[src/rtl/matrix_data_mem_if.sv]
// Bus bundle for matrix_data_mem; parity pins exist only with MATRIX_DATA_MEM_PARITY_EN.
// Handshake: wr_en/rd_en are taken at a rising edge only while busy is low (no back-pressure);
// rd_valid, rd_data and addr_err answer exactly one cycle after the accepted request.
interface matrix_data_mem_if #(
   parameter int DW = 32,
   parameter int AW = 7
);
   logic          wr_en;
   logic [AW-1:0] wr_addr;
   logic [DW-1:0] wr_data;
   logic          rd_en;
   logic [AW-1:0] rd_addr;
   logic [DW-1:0] rd_data;
   logic          rd_valid;
   logic          busy;
   logic          addr_err;
   logic          state_dbg;   // 0 = INIT, 1 = READY
`ifdef MATRIX_DATA_MEM_PARITY_EN
   logic          perr_inj;
   logic          rd_perr;

   modport master (output wr_en, wr_addr, wr_data, rd_en, rd_addr, perr_inj,
                   input  rd_data, rd_valid, busy, addr_err, state_dbg, rd_perr);
   modport slave  (input  wr_en, wr_addr, wr_data, rd_en, rd_addr, perr_inj,
                   output rd_data, rd_valid, busy, addr_err, state_dbg, rd_perr);
`else
   modport master (output wr_en, wr_addr, wr_data, rd_en, rd_addr,
                   input  rd_data, rd_valid, busy, addr_err, state_dbg);
   modport slave  (input  wr_en, wr_addr, wr_data, rd_en, rd_addr,
                   output rd_data, rd_valid, busy, addr_err, state_dbg);
`endif
endinterface

[src/rtl/matrix_data_mem.sv]
// Word memory with a self-clearing init engine, registered 1-cycle reads and write-first bypass.
// Optional macro MATRIX_DATA_MEM_PARITY_EN adds a stored even-parity bit per word.
module matrix_data_mem #(
   parameter int            DW       = 32,
   parameter int            DEPTH    = 100,
   parameter int            AW       = 7,
   parameter logic [DW-1:0] INIT_VAL = DW'(1)
) (
   input  logic               clk,
   input  logic               rst,
   matrix_data_mem_if.slave   bus
);

`ifdef MATRIX_DATA_MEM_PARITY_EN
   localparam int MW = DW + 1;   // {parity, data}
`else
   localparam int MW = DW;
`endif
   localparam logic [AW:0]   DEPTH_W   = (AW+1)'(DEPTH);
   localparam logic [AW-1:0] LAST_ADDR = AW'(DEPTH - 1);

   typedef enum logic {INIT = 1'b0, READY = 1'b1} state_t;

   state_t        state, state_next;
   logic [AW-1:0] ptr, ptr_next;
   logic [MW-1:0] mem [DEPTH];

   logic          ready, wr_in, rd_in, wr_ok, bypass;
   logic          mem_we;
   logic [AW-1:0] mem_waddr;
   logic [MW-1:0] mem_wdata, user_word, init_word, rd_word;

   logic [DW-1:0] rd_data_q;
   logic          rd_valid_q, busy_q, addr_err_q;

   assign ready = (state == READY);
   assign wr_in = ({1'b0, bus.wr_addr} < DEPTH_W);
   assign rd_in = ({1'b0, bus.rd_addr} < DEPTH_W);
   assign wr_ok = ready && bus.wr_en && wr_in;
   assign bypass = wr_ok && (bus.wr_addr == bus.rd_addr);

`ifdef MATRIX_DATA_MEM_PARITY_EN
   // perr_inj flips the stored parity so a later read reports a failure
   assign user_word = {(^bus.wr_data) ^ bus.perr_inj, bus.wr_data};
   assign init_word = {^INIT_VAL, INIT_VAL};
`else
   assign user_word = bus.wr_data;
   assign init_word = INIT_VAL;
`endif

   assign rd_word = bypass ? user_word : mem[bus.rd_addr];

   always_ff @(posedge clk) begin
      if (rst) begin
         state <= INIT;
         ptr   <= '0;
      end else begin
         state <= state_next;
         ptr   <= ptr_next;
      end
   end

   // The init engine owns the single write port while in INIT; user writes only in READY
   always_comb begin
      state_next = state;
      ptr_next   = ptr;
      mem_we     = 1'b0;
      mem_waddr  = bus.wr_addr;
      mem_wdata  = user_word;
      case (state)
         INIT: begin
            mem_we    = 1'b1;
            mem_waddr = ptr;
            mem_wdata = init_word;
            ptr_next  = ptr + AW'(1);
            if (ptr == LAST_ADDR) state_next = READY;
         end
         READY: mem_we = wr_ok;
         default: state_next = INIT;
      endcase
   end

   always_ff @(posedge clk) begin
      if (!rst && mem_we) mem[mem_waddr] <= mem_wdata;
   end

   always_ff @(posedge clk) begin
      if (rst) begin
         busy_q     <= 1'b1;
         rd_valid_q <= 1'b0;
         rd_data_q  <= '0;
         addr_err_q <= 1'b0;
      end else begin
         busy_q     <= (state_next == INIT);
         rd_valid_q <= ready && bus.rd_en;
         addr_err_q <= ready && ((bus.wr_en && !wr_in) || (bus.rd_en && !rd_in));
         if (ready && bus.rd_en) rd_data_q <= rd_in ? rd_word[DW-1:0] : '0;
      end
   end

`ifdef MATRIX_DATA_MEM_PARITY_EN
   logic rd_perr_q;

   always_ff @(posedge clk) begin
      if (rst) rd_perr_q <= 1'b0;
      else     rd_perr_q <= ready && bus.rd_en && rd_in && (^rd_word);
   end

   assign bus.rd_perr = rd_perr_q;
`endif

   assign bus.rd_data   = rd_data_q;
   assign bus.rd_valid  = rd_valid_q;
   assign bus.busy      = busy_q;
   assign bus.addr_err  = addr_err_q;
   assign bus.state_dbg = state;

endmodule

[src/flat_wrapper.sv]
// flat-port wrapper written by rule: the top's interface ports become plain ports
module matrix_data_mem_flat 
#(
   parameter int            DW       = 32,
   parameter int            DEPTH    = 100,
   parameter int            AW       = 7,
   parameter logic [DW-1:0] INIT_VAL = DW'(1)
)
  (clk, rst, bus_wr_en, bus_wr_addr, bus_wr_data, bus_rd_en, bus_rd_addr, bus_rd_data, bus_rd_valid, bus_busy, bus_addr_err, bus_state_dbg);
  matrix_data_mem_if #(.DW(DW), .AW(AW)) bus_i ();
  input  logic clk;
  input  logic rst;
  input wire logic [$bits(bus_i.wr_en)-1:0] bus_wr_en;
  input wire logic [$bits(bus_i.wr_addr)-1:0] bus_wr_addr;
  input wire logic [$bits(bus_i.wr_data)-1:0] bus_wr_data;
  input wire logic [$bits(bus_i.rd_en)-1:0] bus_rd_en;
  input wire logic [$bits(bus_i.rd_addr)-1:0] bus_rd_addr;
  output wire logic [$bits(bus_i.rd_data)-1:0] bus_rd_data;
  output wire logic [$bits(bus_i.rd_valid)-1:0] bus_rd_valid;
  output wire logic [$bits(bus_i.busy)-1:0] bus_busy;
  output wire logic [$bits(bus_i.addr_err)-1:0] bus_addr_err;
  output wire logic [$bits(bus_i.state_dbg)-1:0] bus_state_dbg;
  assign bus_i.wr_en = bus_wr_en;
  assign bus_i.wr_addr = bus_wr_addr;
  assign bus_i.wr_data = bus_wr_data;
  assign bus_i.rd_en = bus_rd_en;
  assign bus_i.rd_addr = bus_rd_addr;
  assign bus_rd_data = bus_i.rd_data;
  assign bus_rd_valid = bus_i.rd_valid;
  assign bus_busy = bus_i.busy;
  assign bus_addr_err = bus_i.addr_err;
  assign bus_state_dbg = bus_i.state_dbg;
  matrix_data_mem #(.DW(DW), .DEPTH(DEPTH), .AW(AW), .INIT_VAL(INIT_VAL)) u_core (.clk(clk), .rst(rst), .bus(bus_i));
endmodule
[config.mk]
export PLATFORM = asap7
export DESIGN_NAME = matrix_data_mem_flat
export DESIGN_NICKNAME = d
export VERILOG_FILES = /design/src/rtl/matrix_data_mem_if.sv /design/src/rtl/matrix_data_mem.sv /design/src/flat_wrapper.sv
export SDC_FILE = /design/constraint.sdc
export NUM_CORES = 2
export LEC_CHECK = 0
export BUFFER_PORTS_ARGS = -buffer_cell BUFx2_ASAP7_75t_R
export CAP_MARGIN = 30
export CORE_MARGIN = 2
export CORE_UTILIZATION = 40
export CORNER = TC
export DETAILED_ROUTE_END_ITERATION = 6
export GPL_ROUTABILITY_DRIVEN = 0
export PLACE_DENSITY = 0.6
export SKIP_LAST_GASP = 1
export SYNTH_ARGS = -nofsm -noshare
export SYNTH_HDL_FRONTEND = slang
export SYNTH_SLANG_ARGS = --single-unit
[constraint.sdc]
# times in ps, capacitances in fF
create_clock -name clk -period 360 [get_ports clk]
set_input_delay 18 -clock clk [delete_from_list [all_inputs] [get_ports clk]]
set_output_delay 18 -clock clk [all_outputs]
set_load 2 [all_outputs]
==> flow_summary_export.csv <==
group,metric,value,unit
status,status,"finished with violations",
status,violations,"setup timing",
sta,min_period,407,ps
drt,ant_nets,0,
sta,tightest_slew,209,ps
logic_synthesis,synth_fa_ha_area_frac,0,
logic_synthesis,synthesis.nets,17700,
sta,hold_violations,0,
die,die_width,78.1,um
sta,rsz0062_at_grt,"yes",
min_path,hold_class,"input port to flop",
drt,drt_wl_total,69700,um
min_path,min-delay-start,"bus_wr_data[22]",
sta,max_clock_freq,2460,MHz
place,placedCellCount,18600,
drt,via_per_inst,8.75,
cells_and_area,layout-drive-gt1-share,0.292,
logic_synthesis,synth_compound_area_frac,0.245,
drt,first_iter_violations,4613,
setup_path,worstSetupStartpointType,"flop",
logic_synthesis,ys_seq_area_frac,0.431,
global_route,grt_first_pass_wirelength,95000,um
logic_synthesis,synth_cell_types,38,
logic_synthesis,synthTopCellsByArea,"DFFHQNx1 43%, AO21x1 12%, NAND2x1 8.0%, OA211x2 7.4%, NOR2x1 5.7%",
cells_and_area,synthToLayoutAreaGrowth,12.5,%
sta,worst_slack,-46.6,ps
logic_synthesis,yosys.area_share.simple,0.236,
logic_synthesis,synth.ff_latch_count,3243,
sta,setup_viol,2933,
pwr,p_leak,2.70,uW
logic_synthesis,yosys-top-cells-count,"3,243 x DFFHQNx1, 2,982 x AO21x1, 2,011 x NAND2x1",
pwr,power_density,9290,mW/mm^2
clock_tree,htree_levels,4,
die,core,0.00545,mm^2
cells_and_area,fin_cells,19400,
global_route,grt_pass1_vias,138000,
drt,vias,170000,
drt,wire_per_inst,3.59,um
clock_tree,clk_latency,138,ps
sta,finClkSkew,21.0,ps
logic_synthesis,syn-cell-area,0.00220,mm^2
setup_path,cp-end-kind,"flop",
cells_and_area,nNetsFinal,18500,
logic_synthesis,syn_inst,17700,
logic_synthesis,synth_comb_area_leader,"compound AO/OA/AOI/OAI gates",
drt,firstDrtPassIters,6,
die,dieArea,0.00610,mm^2
sta,min_period_over_period,1.13,
global_route,grt_max_degree,59,
logic_synthesis,synth_xor_area_frac,0.000657,
logic_synthesis,synth_top_area_frac,0.431,
clock_tree,cts_root_buf,"BUFx16f",
clock_tree,numCtsBuffers,183,
setup_path,worstSetupPathType,"flop to flop",
die,die_y,78.1,um
run,cap_viol_max_count,0,
clock_tree,clock-sinks,3243,
cells_and_area,fin_area,0.00247,mm^2
setup_path,crit_fanout,2,
global_route,overflow,0,
logic_synthesis,yosys_warnings,1,
place,dp_hpwl,48000,um
place,port-buffer-count,85,
clock_tree,clk_pin_slew,17,ps
cells_and_area,n_antenna_cell,0,
logic_synthesis,synth_area_leader_cell,"DFFHQNx1",
logic_synthesis,synth_ff_type,"DFFHQNx1",
die,start_util,0.403,
logic_synthesis,synth-async-reset-ratio,0,
sta,slew_headroom,0.348,
die,num_rows,273,
setup_path,crit_required,484,ps
drt,route.detailed.drc,0,
setup_path,startpoint,"u_core.mem[26][26]",
die,ios,86,
clock_tree,cts_tree,"built",
logic_synthesis,synth_most_common_cell,"DFFHQNx1",
logic_synthesis,avgSynthCellArea,0.124,um^2
place,dpl_cell_area,0.00231,mm^2
global_route,grt_usage,0.129,
clock_tree,cts_max_path_buffers,4,
cells_and_area,fin_util,0.453,
cells_and_area,nFillCells,26300,
setup_path,arrival,530,ps
setup_path,r2r_start,"u_core.mem[26][26]",
sta,finalMaxSlewViolations,0,
pwr,ir_drop,5720,uV
per-layer routing:
metal,share of wire,up-vias,GRT usage,routed length (um)
M7,0.00017,-,0.000198,12
M6,0.00059,5,0.000323,41
M5,0.028,17,0.0235,1970
M4,0.13,899,0.0348,9000
M3,0.47,11800,0.258,32700
M2,0.37,96100,0.313,25900
M1,-,61000,-,-
power breakdown:
part	switching, uW	leakage, uW	internal (uW)	total (uW)
Combinational	1060	1.85	972	2030
Clock	3990	0.157	5950	9940
Sequential	103	0.697	10900	11000
cells in the final DEF, fill, tap and decap left out, types with 49 or more instances in the layout:
cell type / instances
AND2x2: 324
BUFx10: 78
INVx1: 1367
OAI21x1: 55
NAND2x1: 1976
BUFx6f: 823
NOR2x1: 1355
DFFHQNx1: 3243
OR2x2: 66
AO21x1: 2976
BUFx4f: 49
AND3x1: 1350
AO33x2: 94
OA211x2: 1399
NOR2x2: 75
OR3x1: 556
OR4x1: 81
BUFx24: 187
BUFx3: 994
OA21x2: 699
BUFx2: 375
BUFx12f: 93
stage by stage:
| stage | power [uW] | setup TNS, ps | worst slack [ps] | hold slack [ps] |
|---|---|---|---|---|
| after floorplan | 12700 | -106 | -3.16 | 14.2 |
| after global placement | 13300 | -19026 | -115 | 48.5 |
| after detailed placement | 13300 | -20249 | -112 | 48.6 |
| after CTS | 22900 | -26594 | -30.3 | 0.00880 |
| after global routing | 23300 | -72080 | -44.2 | 16.9 |
| final | 23000 | -51470 | -46.6 | 38.4 |
area by class of cell:
type	count	area, um^2	area share
Inverter	1374	60.3	0.0244
Tap cell	821	23.9	0.00969
Clock inverter	37	4.52	0.00183
Clock buffer	290	96.1	0.0389
Multi-Input combinational cell	11300	1070	0.431
Sequential cell	3243	946	0.383
Timing Repair Buffer	2345	275	0.111
state kept, by name, summed over array words and instances, names as in the netlist:
| name | count |
|---|---|
| u_core.mem | 3200 |
| u_core.ptr | 7 |
| u_core.bus.rd_valid | 1 |
| u_core.bus.rd_data | 32 |
| u_core.bus.state_dbg | 1 |
| u_core.bus.busy | 1 |
| u_core.bus.addr_err | 1 |
worst max-delay path, cell delays in order (launching register included):
cell and delay, ps:
DFFHQNx1 58, NAND2x1 10, OA211x2 35, OR3x1 29
AO33x2 51, OR4x1 60, OA211x2 62, OR5x1 45
OA211x2 36
worst paths after layout:
| path | to | slack (ps) | cells past startpoint |
|---|---|---|---|
| max | u_core.bus.rd_data[26] | -47 | 8 |
| max reg2reg | u_core.bus.rd_data[26] | -47 | 8 |
| min reg2reg | u_core.mem[1][16] | 52 | 1 |
| min | u_core.bus.rd_data[22] | 38 | 8 |
cell families (layout without fill, tap and decap cells):
group           after synthesis  after routing
flops                      3243           3243
xor+xnor                      9              9
buf+inv                    3148           4046
compound gates             5382           5382
simple gates               5896           5896
what timing repair did:
item | 4_1_cts | 5_1_grt
endpoints found under the hold margin | 3022 | 0
setup buffers | 54 | 52
hold buffers | 257 | 0
gates resized for setup | 184 | 249
cloned | 29 | 37
pin swaps | 29 | 20
setup endpoints to repair | 2429 | 3074
(Power assumes the default switching activity.)
